File: src/rtl/mcpu_alu_seq.sv
// Sequential multiply / multi-cycle shift controller that time-shares an
// external combinational ALU; one command runs at a time, result held in acc.
module mcpu_alu_seq #(
  parameter int DATA_WIDTH = 32
) (
  input  logic                  clk,
  input  logic                  reset,
  input  logic                  start,
  input  logic [1:0]            cmd,
  input  logic [DATA_WIDTH-1:0] opa,
  input  logic [DATA_WIDTH-1:0] opb,
  output logic                  busy,
  output logic                  done,
  output logic [DATA_WIDTH-1:0] result,
  output logic [DATA_WIDTH-1:0] alu_op,
  output logic [DATA_WIDTH-1:0] alu_a,
  output logic [DATA_WIDTH-1:0] alu_b,
  input  logic [DATA_WIDTH-1:0] alu_d
);
  localparam int SW = $clog2(DATA_WIDTH);

  localparam logic [2:0] ST_IDLE  = 3'd0;
  localparam logic [2:0] ST_ADD   = 3'd1;
  localparam logic [2:0] ST_SHL   = 3'd2;
  localparam logic [2:0] ST_SHR   = 3'd3;
  localparam logic [2:0] ST_SHIFT = 3'd4;
  localparam logic [2:0] ST_DONE  = 3'd5;

  localparam logic [1:0] CMD_MUL = 2'b00;
  localparam logic [1:0] CMD_SHL = 2'b01;
  localparam logic [1:0] CMD_SHR = 2'b10;

  localparam logic [6:0] OP_ADD = 7'h00;
  localparam logic [6:0] OP_SHL = 7'h65;
  localparam logic [6:0] OP_SHR = 7'h45;

  logic [2:0]            state_reg, state_next;
  logic [DATA_WIDTH-1:0] acc_reg, acc_next;
  logic [DATA_WIDTH-1:0] mcand_reg, mcand_next;
  logic [DATA_WIDTH-1:0] mult_reg, mult_next;
  logic [SW-1:0]         cnt_reg, cnt_next;
  logic                  dir_reg, dir_next;   // 1 = right shift in ST_SHIFT
  logic [6:0]            op_next;
  logic [DATA_WIDTH-1:0] a_next, b_next;

  always_comb begin
    state_next = state_reg;
    acc_next   = acc_reg;
    mcand_next = mcand_reg;
    mult_next  = mult_reg;
    cnt_next   = cnt_reg;
    dir_next   = dir_reg;
    op_next    = OP_ADD;
    a_next     = '0;
    b_next     = '0;
    case (state_reg)
      ST_IDLE: begin
        if (start) begin
          case (cmd)
            CMD_MUL: begin
              acc_next   = '0;
              mcand_next = opa;
              mult_next  = opb;
              if (opb == '0)    state_next = ST_DONE;
              else if (opb[0])  state_next = ST_ADD;
              else              state_next = ST_SHL;
            end
            CMD_SHL, CMD_SHR: begin
              acc_next   = opa;
              cnt_next   = opb[SW-1:0];
              dir_next   = (cmd == CMD_SHR);
              state_next = (opb[SW-1:0] == '0) ? ST_DONE : ST_SHIFT;
            end
            default: begin
              acc_next   = opa;
              state_next = ST_DONE;
            end
          endcase
        end
      end
      ST_ADD: begin
        op_next    = OP_ADD;
        a_next     = acc_reg;
        b_next     = mcand_reg;
        acc_next   = alu_d;
        state_next = ST_SHL;
      end
      ST_SHL: begin
        op_next    = OP_SHL;
        b_next     = mcand_reg;
        mcand_next = alu_d;
        state_next = ST_SHR;
      end
      ST_SHR: begin
        // Branch on the freshly shifted multiplier, not the stale register.
        op_next   = OP_SHR;
        b_next    = mult_reg;
        mult_next = alu_d;
        if (alu_d == '0)    state_next = ST_DONE;
        else if (alu_d[0])  state_next = ST_ADD;
        else                state_next = ST_SHL;
      end
      ST_SHIFT: begin
        op_next  = dir_reg ? OP_SHR : OP_SHL;
        b_next   = acc_reg;
        acc_next = alu_d;
        cnt_next = cnt_reg - SW'(1);
        if (cnt_reg == SW'(1)) state_next = ST_DONE;
      end
      ST_DONE: state_next = ST_IDLE;
      default: state_next = ST_IDLE;
    endcase
  end

  always_ff @(posedge clk) begin
    if (reset) begin
      state_reg <= ST_IDLE;
      acc_reg   <= '0;
      mcand_reg <= '0;
      mult_reg  <= '0;
      cnt_reg   <= '0;
      dir_reg   <= 1'b0;
    end else begin
      state_reg <= state_next;
      acc_reg   <= acc_next;
      mcand_reg <= mcand_next;
      mult_reg  <= mult_next;
      cnt_reg   <= cnt_next;
      dir_reg   <= dir_next;
    end
  end

  assign busy   = (state_reg != ST_IDLE);
  assign done   = (state_reg == ST_DONE);
  assign result = acc_reg;
  assign alu_op = {{(DATA_WIDTH-7){1'b0}}, op_next};
  assign alu_a  = a_next;
  assign alu_b  = b_next;
endmodule

File: config.mk
export PLATFORM = ihp-sg13g2
export DESIGN_NAME = mcpu_alu_seq
export DESIGN_NICKNAME = d
export VERILOG_FILES = /design/src/rtl/mcpu_alu_seq.sv
export SDC_FILE = /design/constraint.sdc
export NUM_CORES = 1
export LEC_CHECK = 0
export BUFFER_PORTS_ARGS = -buffer_cell sg13g2_buf_2
export CAP_MARGIN = 15
export CORE_MARGIN = 24
export CORE_UTILIZATION = 55
export DETAILED_ROUTE_END_ITERATION = 16
export GPL_ROUTABILITY_DRIVEN = 0
export PLACE_DENSITY = 0.83
export SLEW_MARGIN = 25
export SYNTH_ARGS = -nofsm -noshare
export SYNTH_HDL_FRONTEND = slang
export SYNTH_SLANG_ARGS = --single-unit
File: constraint.sdc
create_clock -name clk -period 1.3 [get_ports clk]
set_input_delay 0.13 -clock clk [delete_from_list [all_inputs] [get_ports clk]]
set_output_delay 0.13 -clock clk [all_outputs]
set_load 0.05 [all_outputs]
; ---- Yosys cells after proc, flatten, opt, wreduce, memory -nomap -nowiden
; Index checks and enable logic that the tools add are counted.
[classes]
n_mux = 25
reduce_logical = 19
eq_ne = 12
addsub = 1
[ops]
columns = cell, count
row1 = $mux W32, 7
row2 = $pmux W32 S2, 3
row3 = $pmux W32 S3, 1
row4 = $logic_not A32 Y1, 2
row5 = $pmux W7 S3, 1
row6 = $pmux W3 S5, 1
row7 = $mux W3, 4
row8 = $reduce_and A3 Y1, 4
row9 = $mux W5, 2
row10 = $pmux W5 S2, 1
row11 = $reduce_bool A2 Y1, 4
row12 = $eq A3 B2 Y1 const B, 2
row13 = $eq A3 B3 Y1 const B, 2
row14 = $mux W6, 1
row15 = $pmux W3 S2, 1
row16 = $reduce_or A2 Y1, 3
row17 = $eq A5 B1 Y1 const B, 1
row18 = $logic_not A5 Y1, 1
row19 = $sub A5 B1 Y5 const B, 1
row20 = $mux W2, 2
row21 = $ne A2 B1 Y1 const B, 2
row22 = $ne A2 B2 Y1 const B, 2
row23 = $reduce_and A2 Y1, 2
row24 = $eq A3 B1 Y1 const B, 1
row25 = 6 further kinds, 6
[word_totals]
register_bits = 105
in_bits = 101
word_cells = 63

; ---- Depth between registers and ports, before layout
; Gate-level depths: netlist (run 1).
[depth]
word_depth = 5
depth_mapped = 10
depth_no_buf = 6

; ---- Least setup slack after synthesis (run 1)
; Ideal clock, no wire load.
[synth_path]
kind = register to output
start = register state_reg[1]
end = output alu_b[21]
t_arrival_ns = 1.175
path_stages_with_launch = 8
required_time_ns = 1.170
path_slack_ns = -0.005
path_buffers = 4
cell_sequence = dfrbpq_1 > buf_4 > buf_4 > nor2b_1 > buf_2 > buf_2 > a22oi_1 > o21ai_1
[synth_between]
elab_chain_len = 3
elab_cells_between_ends = 6
classes_between = 4 x eq/ne / 1 x mux / 1 x reduce/logical
[synth_lines]
columns = item, line
row1 = "start, declared", 37  ; logic [2:0] state_reg, state_next;
row2 = "start signal, assigned", 124  ; state_reg <= state_next;
row3 = $eq A3 B2 Y1 / $eq A3 B1 Y1 (equally long branches), 56  ; case (state_reg)
row4 = $reduce_or A2 Y1 (no line), -
row5 = $pmux W32 S3 (*), 56
row6 = "end, declared", 17  ; output logic [DATA_WIDTH-1:0] alu_b,
; Mark *: on every way between the ends. The rest lies on a longest branch, timed or not.

; ---- Worst setup path in the final report (run 1)
[layout_path]
start = register state_reg[1]
end = output alu_b[25]
; The elaborated chain is that of the path after synthesis.

==> out/qor.json, run 1 <==
{
  "global_routing": {
    "grt_overflow_total": 0,
    "vias_in_the_first_global_route": 7849,
    "track_usage_pct": 12.9,
    "maximum_number_of_pins_on_one_net_before_global_route_repair": 17,
    "first_pass_grt_wire_length_um": 60400,
    "grt_antenna_before_repair": 0
  },
  "final_layout": {
    "post_route_cell_area_um2": 19400,
    "number_of_antenna_cells_inserted": 0,
    "num-nets-final": 1419,
    "finalNonFillerCells": 1323,
    "share_of_final_layout_standard_cells_stronger_than_drive_strength_1_pct": 32.7,
    "area_growth_syn_to_layout_pct": 43.0,
    "n_fill_cell": 887
  },
  "drt": {
    "dr_total_vias": 8197,
    "remaining_drc_errors": 0,
    "detailed_routed_wire_length_on_metal4_um": 3060,
    "post_drt_wl_per_cell_um": 32.3,
    "metal3_wirelength_um": 17600,
    "drt_pass1_iterations": 5,
    "detail_route.wirelength_um": 42800,
    "wl_metal2_um": 22100,
    "vias_per_cell": 6.20,
    "drtIter0Drc": 738,
    "ant_nets": 0
  },
  "place": {
    "dp.cells": 1263,
    "port_buffers": 202,
    "place.detailed.hpwl_um": 31900,
    "dpl-instance-area_um2": 16500,
    "dp_slack_ns": 0.00481
  },
  "clocking": {
    "clk_path_buf_depth": 2,
    "cts_hold_buffers": 0,
    "cts_made_buffers": 17,
    "insertion_delay_ns": 0.30,
    "clk_transition_reported_paths_ns": 0.03,
    "clock-root-buffer": "buf_8",
    "clock_tree_from_tritoncts": "done",
    "htree_num_levels": 4,
    "cts.sink_count": 105
  },
  "critical_path": {
    "worst_setup_path_start_kind": "flip-flop",
    "criticalPathCategory": "reg -> out",
    "critical_path_rt_ns": 1.17,
    "critical_path.endpoint_type": "primary output",
    "arrival_ns": 1.33,
    "worst-path-max-fanout": 7
  },
  "timing": {
    "drv_fanout": 1,
    "rsz_0062_raised_after_global_routing": "yes",
    "slew_violations": 0,
    "timing.final.crit_share_pct": 112,
    "max_slew.worst_pin.slew_ns": 0.252,
    "worst_slew_margin_rel_pct": 90.0,
    "totalNegativeSetupSlack_ns": -5.87,
    "achievable-frequency_ghz": 0.686,
    "timing.final.hold_violations": 0,
    "report.final.setup_viol": 67,
    "setup_slack_ns": -0.158,
    "clock_period_minus_worst_slack_ns": 1.46,
    "worst_clock_skew_ns": 0.00713
  },
  "power": {
    "power-per-cell-area_nw_per_um2": 1100,
    "cell_internal_pwr_w": 0.0132,
    "p_leak_nw": 470,
    "combPwrFrac_pct": 55.0,
    "pwr-share-seq_pct": 31.8,
    "proportion_of_power_drawn_by_the_clock_network_pct": 13.3,
    "p_switching_w": 0.00816,
    "p_total_w": 0.0213,
    "switching_share_pct": 38.3,
    "ir_worst_vdd_v": 0.0133
  },
  "logic_synthesis": {
    "synth_sequential_area_ratio_pct": 37.9,
    "synth_cell_type_count": 32,
    "synthesis.area_um2": 13600,
    "synthesis.instances": 913,
    "flip_flop_and_latch_count_after_synthesis": 105,
    "ys.warnings.count": 1,
    "postSynthAreaPerCell_um2": 14.8
  },
  "die": {
    "die_w_um": 205,
    "coreArea_um2": 23700,
    "die-area_um2": 42000,
    "nWellTaps": 0,
    "die_height_um": 205,
    "boundaryPins": 231,
    "fp-row-count": 40,
    "floorplan.initialDensity_pct": 57.1
  },
  "status": {
    "failed_checks": "max-fanout violations, negative setup slack",
    "outcome": "complete, but fails checks"
  },
  "job": {
    "drv_cap": 0
  },
  "min_path": {
    "holdCritPathClass": "in -> reg"
  }
}
synth_stat cells:
master / n / area share (%)
nor3_1: 38 / 2.5
nand2b_1: 4 / 0.27
or3_1: 2 / 0.19
a21o_1: 3 / 0.28
o21ai_1: 75 / 5.0
buf_16: 3 / 1.0
nand3_1: 65 / 4.3
a22oi_1: 33 / 2.6
dfrbpq_1: 105 / 38
buf_8: 7 / 1.2
nor2_2: 32 / 2.6
nor3_2: 34 / 4.1
nor2_1: 142 / 7.6
or4_1: 3 / 0.32
and2_1: 35 / 2.3
nor4_1: 18 / 1.4
xor2_1: 1 / 0.11
buf_4: 9 / 0.96
inv_1: 6 / 0.24
and3_1: 1 / 0.094
inv_8: 1 / 0.13
tiehi: 1 / 0.054
mux2_1: 98 / 13
buf_2: 32 / 2.1
nor2b_1: 3 / 0.20
a21oi_1: 12 / 0.80
tielo: 1 / 0.054
nand3b_1: 1 / 0.094
or2_1: 2 / 0.13
a221oi_1: 4 / 0.43
nand2_1: 79 / 4.2
buf_1: 63 / 3.4
final timing paths:
kind	start	endpoint	cells after the start	slack [ns]
setup / recovery	state_reg[1]	alu_b[25]	8	-0.16
hold reg to reg	mult_reg[8]	mult_reg[8]	2	0.32
setup reg to reg	state_reg[0]	mult_reg[14]	9	0
hold / removal	opb[0]	cnt_reg[0]	3	0.07
area by class of cell:
type                    count  area, um^2  share of cell area (%)
multi-input cells         685        7320                    37.8
repair buffers            369        5100                    26.3
clock inverters             7        38.1                   0.197
flip-flops and latches    105        5150                    26.6
inverters                   7        56.2                   0.290
clock buffers              17         749                    3.87
tie cells                 133         965                    4.98
stage by stage:
stage	utilization [%]	hold WS [ns]
floorplan	-	0.266
CTS	79.5	0.0402
finish	81.7	0.0669
global route	81.7	0.0515
global placement	69.6	0.300
detailed placement	69.6	0.305
worst max-delay path, stage by stage, from the launching register on:
cell      delay, ns
dfrbpq_2       0.21
buf_8          0.09
nor2_2         0.07
and2_2         0.15
buf_16         0.11
buf_2          0.10
nand2_1        0.09
o21ai_1        0.06
buf_4          0.16
layout by cell type, fill, tap and decap left out, types with 4 or more instances in the layout:
cell type / synthesis / final
nor2_2: 32 / 33
nor3_2: 34 / 35
buf_16: 3 / 26
nor4_1: 18 / 18
mux2_1: 98 / 98
a21oi_1: 12 / 11
nand2_2: 0 / 28
nor2_1: 142 / 141
and2_2: 0 / 9
inv_1: 6 / 10
buf_1: 63 / 71
buf_4: 9 / 50
tielo: 1 / 28
nand2_1: 79 / 51
dfrbpq_1: 105 / 102
nand3_1: 65 / 65
buf_8: 7 / 87
nor3_1: 38 / 37
a221oi_1: 4 / 4
and2_1: 35 / 26
a22oi_1: 33 / 33
tiehi: 1 / 105
o21ai_1: 75 / 75
buf_2: 32 / 152
routing by layer:
| metal | share of wire, % | global-route usage (%) |
|---|---|---|
| Metal2 | 52 | 33.6 |
| Metal3 | 41 | 19.1 |
| Metal4 | 7.1 | 0.399 |
| Metal5 | 0.040 | 0 |
power by group through the flow:
stage          sequential, W  combinational (W)  clock, W
2_1_floorplan        0.00724            0.00570         0
3_3_place_gp         0.00666            0.00886         0
3_5_place_dp         0.00670            0.00903         0
4_1_cts              0.00671             0.0107   0.00285
5_1_grt              0.00685             0.0123   0.00298
6_report             0.00677             0.0117   0.00283
cell families (layout without fill, tap and decap cells):
| group | after synthesis | count (layout) | share of synthesized area (%) |
|---|---|---|---|
| buffers and inverters | 121 | 400 | 9.07 |
| muxes | 98 | 98 | 13.1 |
| and+or+nand+nor | 459 | 459 | 30.5 |
| other | 2 | 133 | 0.107 |
| xor gates and xnor gates | 1 | 1 | 0.107 |
| AOI/OAI and AO/OA | 127 | 127 | 9.17 |
| DFF | 105 | 105 | 37.9 |
what timing repair did:
action,CTS,global route
cloned,0,0
setup endpoints to repair,74,139
setup buffers,21,17
gates resized for setup,202,72
pin swaps,9,16
No activity file was read; power rests on OpenSTA's default activity.
==> inputs of run 2 (changes only) <==
Settings changed: CELL_PAD_IN_SITES_DETAIL_PLACEMENT set to 1, CELL_PAD_IN_SITES_GLOBAL_PLACEMENT set to 2, CORE_UTILIZATION 55 to 34, PLACE_DENSITY 0.83 to not set, PLACE_DENSITY_LB_ADDON set to 0.1, SETUP_SLACK_MARGIN set to 0.4.
==> run 2 against run 1 <==
Compared with the run above: the flow still finishes with violations (max-fanout violations, negative setup slack); combinational power is 21% higher; critical path type is now reg -> reg; register-to-register slack worse by 0.26 ns; final area is 9.2% higher; sequential power hardly changed; hold slack better by 0.0060 ns; sequential share of layout area is 2.2 points lower; count of clock-buffer cells in the layout stayed put.
==> out/qor.json, run 2 (synthesis gave the netlist of run 1 again) <==
{
  "status": {
    "outcome": {"value": "complete, but fails checks", "change": "unchanged"},
    "failed_checks": {"value": "max-fanout violations, negative setup slack", "change": "unchanged"}
  },
  "clocking": {
    "htree_num_levels": {"value": 4, "change": "unchanged"},
    "insertion_delay": {"value": 0.31, "unit": "ns", "change": "was 0.30 ns"},
    "cts.sink_count": {"value": 105, "change": "unchanged"},
    "clk_transition_reported_paths": {"value": 0.03, "unit": "ns", "change": "about the same"},
    "clock-root-buffer": {"value": "buf_8", "change": "unchanged"},
    "clock_tree_from_tritoncts": {"value": "done", "change": "unchanged"},
    "clk_path_buf_depth": {"value": 2, "change": "unchanged"},
    "cts_made_buffers": {"value": 17, "change": "unchanged"}
  },
  "critical_path": {
    "arrival": {"value": 1.75, "unit": "ns", "change": "was 1.33 ns"},
    "max_stage_delay_on_crit_path": {"value": 0.21, "unit": "ns", "change": "about the same"},
    "criticalPathCategory": {"value": "reg -> reg", "change": "was reg -> out"},
    "critical_path_rt": {"value": 1.48, "unit": "ns", "change": "was 1.17 ns"},
    "ff2ff_setup_slack": {"value": -0.26, "unit": "ns", "change": "was 0 ns"},
    "worst-path-max-fanout": {"value": 4, "change": "was 7"},
    "critical_path.endpoint_type": {"value": "flip-flop", "change": "was primary output"},
    "worst_setup_path_start_kind": {"value": "flip-flop", "change": "unchanged"},
    "cp_cell_sequence": {"value": "buf_8, nor2_2, buf_1, buf_2, buf_8, nand2_2, buf_1, buf_1, buf_1, buf_1, buf_1, buf_1, a221oi_1, a21o_1", "change": "was buf_8, nor2_2, and2_2, buf_16, buf_2, nand2_1, o21ai_1, buf_4"},
    "path_common_cell": "buf_1",
    "critical-path-slowest-cell": {"value": "dfrbpq_2", "change": "unchanged"}
  },
  "global_routing": {
    "vias_in_the_first_global_route": {"value": 8311, "change": "was 7849"},
    "grt_overflow_total": {"value": 0, "change": "unchanged"},
    "first_pass_grt_wire_length": {"value": 66800, "unit": "um", "change": "was 60400 um"},
    "track_usage": {"value": 9.85, "unit": "%", "change": "was 12.9%"},
    "grt_antenna_before_repair": {"value": 0, "change": "unchanged"},
    "maximum_number_of_pins_on_one_net_before_global_route_repair": {"value": 17, "change": "unchanged"}
  },
  "drt": {
    "dr_total_vias": {"value": 7746, "change": "was 8197"},
    "drtIter0Drc": {"value": 349, "change": "was 738"},
    "ant_nets": {"value": 0, "change": "unchanged"},
    "detail_route.wirelength": {"value": 47800, "unit": "um", "change": "was 42800 um"},
    "remaining_drc_errors": {"value": 0, "change": "unchanged"},
    "post_drt_wl_per_cell": {"value": 34.8, "unit": "um", "change": "was 32.3 um"},
    "drt_pass1_iterations": {"value": 4, "change": "was 5"},
    "vias_per_cell": {"value": 5.64, "change": "was 6.20"}
  },
  "timing": {
    "timing.final.crit_share": {"value": 120, "unit": "%", "change": "was 112%"},
    "clock_period_minus_worst_slack": {"value": 1.56, "unit": "ns", "change": "was 1.46 ns"},
    "report.final.setup_viol": {"value": 101, "change": "was 67"},
    "slew_violations": {"value": 0, "change": "unchanged"},
    "setup_slack": {"value": -0.262, "unit": "ns", "change": "was -0.158 ns"},
    "drv_fanout": {"value": 1, "change": "unchanged"},
    "achievable-frequency": {"value": 0.640, "unit": "GHz", "change": "was 0.686 GHz"},
    "timing.final.hold_violations": {"value": 0, "change": "unchanged"},
    "hold_slack": {"value": 0.0729, "unit": "ns", "change": "was 0.0669 ns"},
    "rsz_0062_raised_after_global_routing": {"value": "yes", "change": "unchanged"},
    "max_slew.worst_pin.slew": {"value": 0.351, "unit": "ns", "change": "was 0.252 ns"},
    "worst_clock_skew": {"value": 0.00350, "unit": "ns", "change": "was 0.00713 ns"},
    "worst_slew_margin_rel": {"value": 86.0, "unit": "%", "change": "was 90.0%"}
  },
  "power": {
    "cell_internal_pwr": {"value": 0.0152, "unit": "W", "change": "was 0.0132 W"},
    "proportion_of_power_drawn_by_the_clock_network": {"value": 12.2, "unit": "%", "change": "was 13.3%"},
    "combPwrFrac": {"value": 59.5, "unit": "%", "change": "was 55.0%"},
    "switching_share": {"value": 36.4, "unit": "%", "change": "was 38.3%"},
    "power-per-cell-area": {"value": 1130, "unit": "nW/um^2", "change": "was 1100 nW/um^2"},
    "ir_worst_vdd": {"value": 0.0219, "unit": "V", "change": "was 0.0133 V"},
    "p_switching": {"value": 0.00869, "unit": "W", "change": "was 0.00816 W"},
    "pwr-share-seq": {"value": 28.4, "unit": "%", "change": "was 31.8%"},
    "p_leak": {"value": 1210, "unit": "nW", "change": "was 470 nW"}
  },
  "job": {
    "drv_cap": {"value": 0, "change": "unchanged"}
  },
  "die": {
    "nWellTaps": {"value": 0, "change": "unchanged"},
    "floorplan.initialDensity": {"value": 34.5, "unit": "%", "change": "was 57.1%"},
    "die-area": {"value": 61300, "unit": "um^2", "change": "was 42000 um^2"},
    "coreArea": {"value": 39200, "unit": "um^2", "change": "was 23700 um^2"},
    "boundaryPins": {"value": 231, "change": "unchanged"},
    "fp-row-count": {"value": 52, "change": "was 40"},
    "die_w": {"value": 248, "unit": "um", "change": "was 205 um"},
    "die_height": {"value": 248, "unit": "um", "change": "was 205 um"}
  },
  "final_layout": {
    "mostFrequentLayoutCells": {"value": "154 x buf_2, 109 x nor2_1, 105 x tiehi", "change": "was 152 x buf_2, 141 x nor2_1, 105 x tiehi"},
    "post_route_cell_area": {"value": 21200, "unit": "um^2", "change": "was 19400 um^2"},
    "number_of_antenna_cells_inserted": {"value": 0, "change": "unchanged"},
    "multiInputGateArea": {"value": 7590, "unit": "um^2", "change": "was 7320 um^2"},
    "n_fill_cell": {"value": 2613, "change": "was 887"},
    "share_of_final_layout_standard_cells_stronger_than_drive_strength_1": {"value": 39.4, "unit": "%", "change": "was 32.7%"},
    "area_growth_syn_to_layout": {"value": 56.1, "unit": "%", "change": "was 43.0%"},
    "layout.cells.most_common": {"value": "buf_2", "change": "unchanged"},
    "area_taken_by_flip_flops_and_latches": {"value": 5160, "unit": "um^2", "change": "was 5150 um^2"},
    "num-nets-final": {"value": 1469, "change": "was 1419"}
  },
  "place": {
    "dp_slack": {"value": -0.0823, "unit": "ns", "change": "was 0.00481 ns"},
    "place.detailed.hpwl": {"value": 37300, "unit": "um", "change": "was 31900 um"},
    "port_buffers": {"value": 202, "change": "unchanged"},
    "dpl-instance-area": {"value": 16900, "unit": "um^2", "change": "was 16500 um^2"}
  },
  "min_path": {
    "holdCritPathClass": {"value": "in -> reg", "change": "unchanged"}
  }
}
==> run 2: cell count changes in the layout (fill, tap and decap cells not counted), moves of 6 or more <==
cell     previous run  this run
nor2_1            141       109
buf_1              71        77
nor3_1             37        28
nor2_2             33        65
nor3_2             35        44
buf_16             26        49
and2_1             26         4
nor4_2              0         6
nor4_1             18        12
buf_4              50        56
nand2_1            51        60
and2_2              9        31
buf_8              87       100
nand2_2            28        19
==> run 2: what timing repair did <==
item / 4_1_cts / 5_1_grt
setup buffers: 42 / 23
gates resized for setup: 280 / 125
pin swaps: 34 / 100
hold buffers: 0 / 0
setup endpoints to repair: 180 / 186
==> run 2: layer usage <==
metal   routed length, um  share of wire [%]  track usage [%]
Metal2              26900                 56             25.0
Metal3              20100                 42             15.3
Metal4                757                1.6           0.0564
Metal5                  3             0.0063                0
==> run 2: path summary, 6_finish.rpt <==
check             depth (start not counted)         start      endpoint
setup / recovery                         14  state_reg[1]  state_reg[0]
hold / removal                            3        opb[0]    cnt_reg[0]
setup reg to reg                         14  state_reg[1]  state_reg[0]
hold reg to reg                           2   mult_reg[3]   mult_reg[3]
==> run 2: worst max-delay path, delay by kind of cell, from the launching register on <==
family,cells,cell delay [ns]
flip-flops,1,0.21
AO/OA/AOI/OAI,2,0.32
AND/OR/NAND/NOR,2,0.15
buffers and inverters,10,0.76
==> run 2: through the flow <==
stage / total power [W] / cells / util [%] / setup TNS (ns)
6_report: 0.0238 / 1373 / 53.9 / -8.95
5_1_grt: 0.0250 / 1373 / 53.9 / -18.25
4_1_cts: 0.0219 / 1350 / 50.5 / -7.60
3_5_place_dp: 0.0161 / 1284 / 43.0 / -0.454
3_3_place_gp: 0.0160 / 1284 / 43.0 / -0.0669
2_1_floorplan: 0.0138 / 1044 / - / 0
==> run 2: power groups by stage <==
stage	Clock, W	Combinational (W)	Sequential (W)
4_1_cts	0.00295	0.0122	0.00673
3_5_place_dp	0	0.00936	0.00676
5_1_grt	0.00307	0.0151	0.00690
3_3_place_gp	0	0.00929	0.00674
2_1_floorplan	0	0.00660	0.00724
6_report	0.00290	0.0142	0.00677
==> run 2: final cells by class <==
cell class | count | share of cell area (%)
clock buffers | 17 | 3.54
inverters | 7 | 0.326
clock inverters | 7 | 0.180
flip-flops and latches | 105 | 24.4
tie cells | 133 | 4.56
repair buffers | 419 | 31.2
multi-input cells | 685 | 35.9
==> inputs of run 3 (changes only) <==
Settings changed: CORE_UTILIZATION 34 to 25.
==> run 3 against run 2 <==
Compared with the run above: the flow still finishes with violations (max-fanout violations, negative setup slack); critical path depth is 8 lower; final cell count grew 1.4%; register-to-register slack gained 0.23 ns; total power grew 8.6%; non-clock buffer count up 19; die area up 29%; setup slack better by 0.11 ns; sequential power grew 1%; clock skew is 0.0088 ns higher; via count shrank 0.98%.
==> out/qor.json, run 3 (synthesis gave the netlist of run 1 again) <==
{
  "status": {
    "outcome": {"value": "complete, but fails checks", "change": "unchanged"},
    "failed_checks": {"value": "max-fanout violations, negative setup slack", "change": "unchanged"}
  },
  "critical_path": {
    "critical_path.endpoint_type": {"value": "primary output", "change": "was flip-flop"},
    "arrival": {"value": 1.33, "unit": "ns", "change": "was 1.75 ns"},
    "critical_path_rt": {"value": 1.17, "unit": "ns", "change": "was 1.48 ns"},
    "worst_setup_path_start_kind": {"value": "flip-flop", "change": "unchanged"},
    "criticalPathCategory": {"value": "reg -> out", "change": "was reg -> reg"},
    "worst-path-max-fanout": {"value": 6, "change": "was 4"}
  },
  "timing": {
    "drv_fanout": {"value": 1, "change": "unchanged"},
    "timing.final.crit_share": {"value": 112, "unit": "%", "change": "was 120%"},
    "worst_clock_skew": {"value": 0.0123, "unit": "ns", "change": "was 0.00350 ns"},
    "setup_slack": {"value": -0.157, "unit": "ns", "change": "was -0.262 ns"},
    "max_slew.worst_pin.slew": {"value": 0.282, "unit": "ns", "change": "was 0.351 ns"},
    "rsz_0062_raised_after_global_routing": {"value": "yes", "change": "unchanged"},
    "worst_slew_margin_rel": {"value": 88.8, "unit": "%", "change": "was 86.0%"},
    "clock_period_minus_worst_slack": {"value": 1.46, "unit": "ns", "change": "was 1.56 ns"},
    "timing.final.hold_violations": {"value": 0, "change": "unchanged"},
    "report.final.setup_viol": {"value": 74, "change": "was 101"},
    "achievable-frequency": {"value": 0.687, "unit": "GHz", "change": "was 0.640 GHz"},
    "slew_violations": {"value": 0, "change": "unchanged"}
  },
  "global_routing": {
    "gr-max-usage-layer": {"value": "Metal2", "change": "unchanged"},
    "grt_antenna_before_repair": {"value": 0, "change": "unchanged"},
    "use_metal3": {"value": 13.4, "unit": "%", "change": "was 15.3%"},
    "maximum_number_of_pins_on_one_net_before_global_route_repair": {"value": 17, "change": "unchanged"},
    "grt_overflow_total": {"value": 0, "change": "unchanged"},
    "metal4_usage": {"value": 0.0427, "unit": "%", "change": "was 0.0564%"},
    "track_usage": {"value": 8.43, "unit": "%", "change": "was 9.85%"},
    "gr-usage-metal2": {"value": 21.1, "unit": "%", "change": "was 25.0%"},
    "vias_in_the_first_global_route": {"value": 8388, "change": "was 8311"},
    "first_pass_grt_wire_length": {"value": 73300, "unit": "um", "change": "was 66800 um"}
  },
  "drt": {
    "drt_pass1_iterations": {"value": 4, "change": "unchanged"},
    "post_drt_wl_per_cell": {"value": 37.5, "unit": "um", "change": "was 34.8 um"},
    "drtIter0Drc": {"value": 330, "change": "was 349"},
    "detail_route.wirelength": {"value": 52200, "unit": "um", "change": "was 47800 um"},
    "vias_per_cell": {"value": 5.51, "change": "was 5.64"},
    "dr_total_vias": {"value": 7670, "change": "was 7746"},
    "ant_nets": {"value": 0, "change": "unchanged"},
    "remaining_drc_errors": {"value": 0, "change": "unchanged"}
  },
  "final_layout": {
    "n_fill_cell": {"value": 3619, "change": "was 2613"},
    "layout.cells.most_common": {"value": "buf_2", "change": "unchanged"},
    "share_of_final_layout_standard_cells_stronger_than_drive_strength_1": {"value": 43.8, "unit": "%", "change": "was 39.4%"},
    "multiInputGateArea": {"value": 7850, "unit": "um^2", "change": "was 7590 um^2"},
    "mostFrequentLayoutCells": {"value": "138 x buf_2, 114 x buf_8, 105 x tiehi", "change": "was 154 x buf_2, 109 x nor2_1, 105 x tiehi"},
    "number_of_antenna_cells_inserted": {"value": 0, "change": "unchanged"},
    "num-nets-final": {"value": 1488, "change": "was 1469"},
    "area_taken_by_flip_flops_and_latches": {"value": 5170, "unit": "um^2", "change": "was 5160 um^2"},
    "area_growth_syn_to_layout": {"value": 65.3, "unit": "%", "change": "was 56.1%"},
    "finalNonFillerCells": {"value": 1392, "change": "was 1373"}
  },
  "place": {
    "place.detailed.hpwl": {"value": 41600, "unit": "um", "change": "was 37300 um"},
    "dp.cells": {"value": 1298, "change": "was 1284"},
    "port_buffers": {"value": 202, "change": "unchanged"},
    "dp_slack": {"value": -0.0815, "unit": "ns", "change": "was -0.0823 ns"}
  },
  "power": {
    "p_leak": {"value": 2010, "unit": "nW", "change": "was 1210 nW"},
    "power-per-cell-area": {"value": 1160, "unit": "nW/um^2", "change": "was 1130 nW/um^2"},
    "ir_worst_vdd": {"value": 0.0355, "unit": "V", "change": "was 0.0219 V"},
    "p_total": {"value": 0.0259, "unit": "W", "change": "was 0.0238 W"}
  },
  "min_path": {
    "holdCritPathClass": {"value": "in -> reg", "change": "unchanged"}
  },
  "clocking": {
    "cts_made_buffers": {"value": 17, "change": "unchanged"},
    "clk_path_buf_depth": {"value": 2, "change": "unchanged"},
    "htree_num_levels": {"value": 4, "change": "unchanged"},
    "cts.sink_count": {"value": 105, "change": "unchanged"},
    "clk_transition_reported_paths": {"value": 0.03, "unit": "ns", "change": "about the same"},
    "insertion_delay": {"value": 0.31, "unit": "ns", "change": "about the same"},
    "clock_tree_from_tritoncts": {"value": "done", "change": "unchanged"},
    "clock-root-buffer": {"value": "buf_8", "change": "unchanged"}
  },
  "die": {
    "die_height": {"value": 281, "unit": "um", "change": "was 248 um"},
    "fp-row-count": {"value": 60, "change": "was 52"},
    "nWellTaps": {"value": 0, "change": "unchanged"},
    "floorplan.initialDensity": {"value": 25.7, "unit": "%", "change": "was 34.5%"},
    "die_w": {"value": 281, "unit": "um", "change": "was 248 um"},
    "boundaryPins": {"value": 231, "change": "unchanged"},
    "die-area": {"value": 78900, "unit": "um^2", "change": "was 61300 um^2"},
    "coreArea": {"value": 52800, "unit": "um^2", "change": "was 39200 um^2"}
  },
  "job": {
    "drv_cap": {"value": 0, "change": "unchanged"}
  }
}
## run 3: changes by cell type in the layout (fill, tap and decap cells not counted), moves of 14 or more
cell    change
buf_8      +14
nor3_1     -17
buf_16     +18
nor2_2     +24
nor2_1     -24
buf_2      -16
nor3_2     +17
## run 3: path summary, 6_finish.rpt
| check | start | to | slack [ns] | cells after the start |
|---|---|---|---|---|
| max | state_reg[1] | alu_b[2] | -0.16 | 6 |
| min reg2reg | mult_reg[11] | mult_reg[11] | 0.30 | 2 |
| max reg2reg | state_reg[1] | state_reg[0] | -0.03 | 12 |
| min | cmd[0] | dir_reg | 0.1 | 4 |
## run 3: per-layer routing
| layer | part of all wire [%] | routed length [um] | vias to the layer above |
|---|---|---|---|
| Metal4 | 0.91 | 473 | 2 |
| Metal2 | 56 | 29200 | 3588 |
| Metal3 | 43 | 22600 | 52 |
| Metal1 | - | - | 4028 |
| Metal5 | 0.0057 | 3 | - |
## run 3: power breakdown
group          switching [W]  internal [W]  total, W
sequential          0.000854       0.00602   0.00687
clock                0.00110       0.00186   0.00297
combinational        0.00729       0.00878    0.0161
total                0.00925        0.0167    0.0259
## run 3: metrics by stage
| stage | setup TNS (ns) | util [%] | hold slack, ns | area, um^2 |
|---|---|---|---|---|
| finish | -5.94 | 42.4 | 0.0951 | 22400 |
| global route | -13.88 | 42.4 | 0.0577 | 22400 |
| CTS | -7.64 | 39.5 | 0.0651 | 20900 |
| detailed placement | -1.23 | 32.7 | 0.292 | 17300 |
| global placement | -1.48 | 32.7 | 0.290 | 17300 |
| floorplan | 0 | - | 0.266 | 15100 |
## run 3: cell type report
| type | count | area share (%) |
|---|---|---|
| Tie cell | 133 | 4.31 |
| Sequential cell | 105 | 23.1 |
| Inverter | 7 | 0.251 |
| Timing Repair Buffer | 438 | 33.8 |
| Clock buffer | 17 | 3.34 |
| Multi-Input combinational cell | 685 | 35.0 |
| Clock inverter | 7 | 0.170 |
## run 3: what timing repair did
item	in CTS	in global routing
setup buffers	43	27
hold buffers	0	0
endpoints found under the setup margin	183	193
endpoints found under the hold margin	0	0
pin swaps	84	60
gates resized for setup	325	160
## run 3: critical path, stage by stage, from the launching register on
cell	delay, ns
dfrbpq_2	0.21
nor2b_2	0.16
buf_8	0.13
buf_8	0.08
a22oi_1	0.07
o21ai_1	0.19
buf_4	0.20
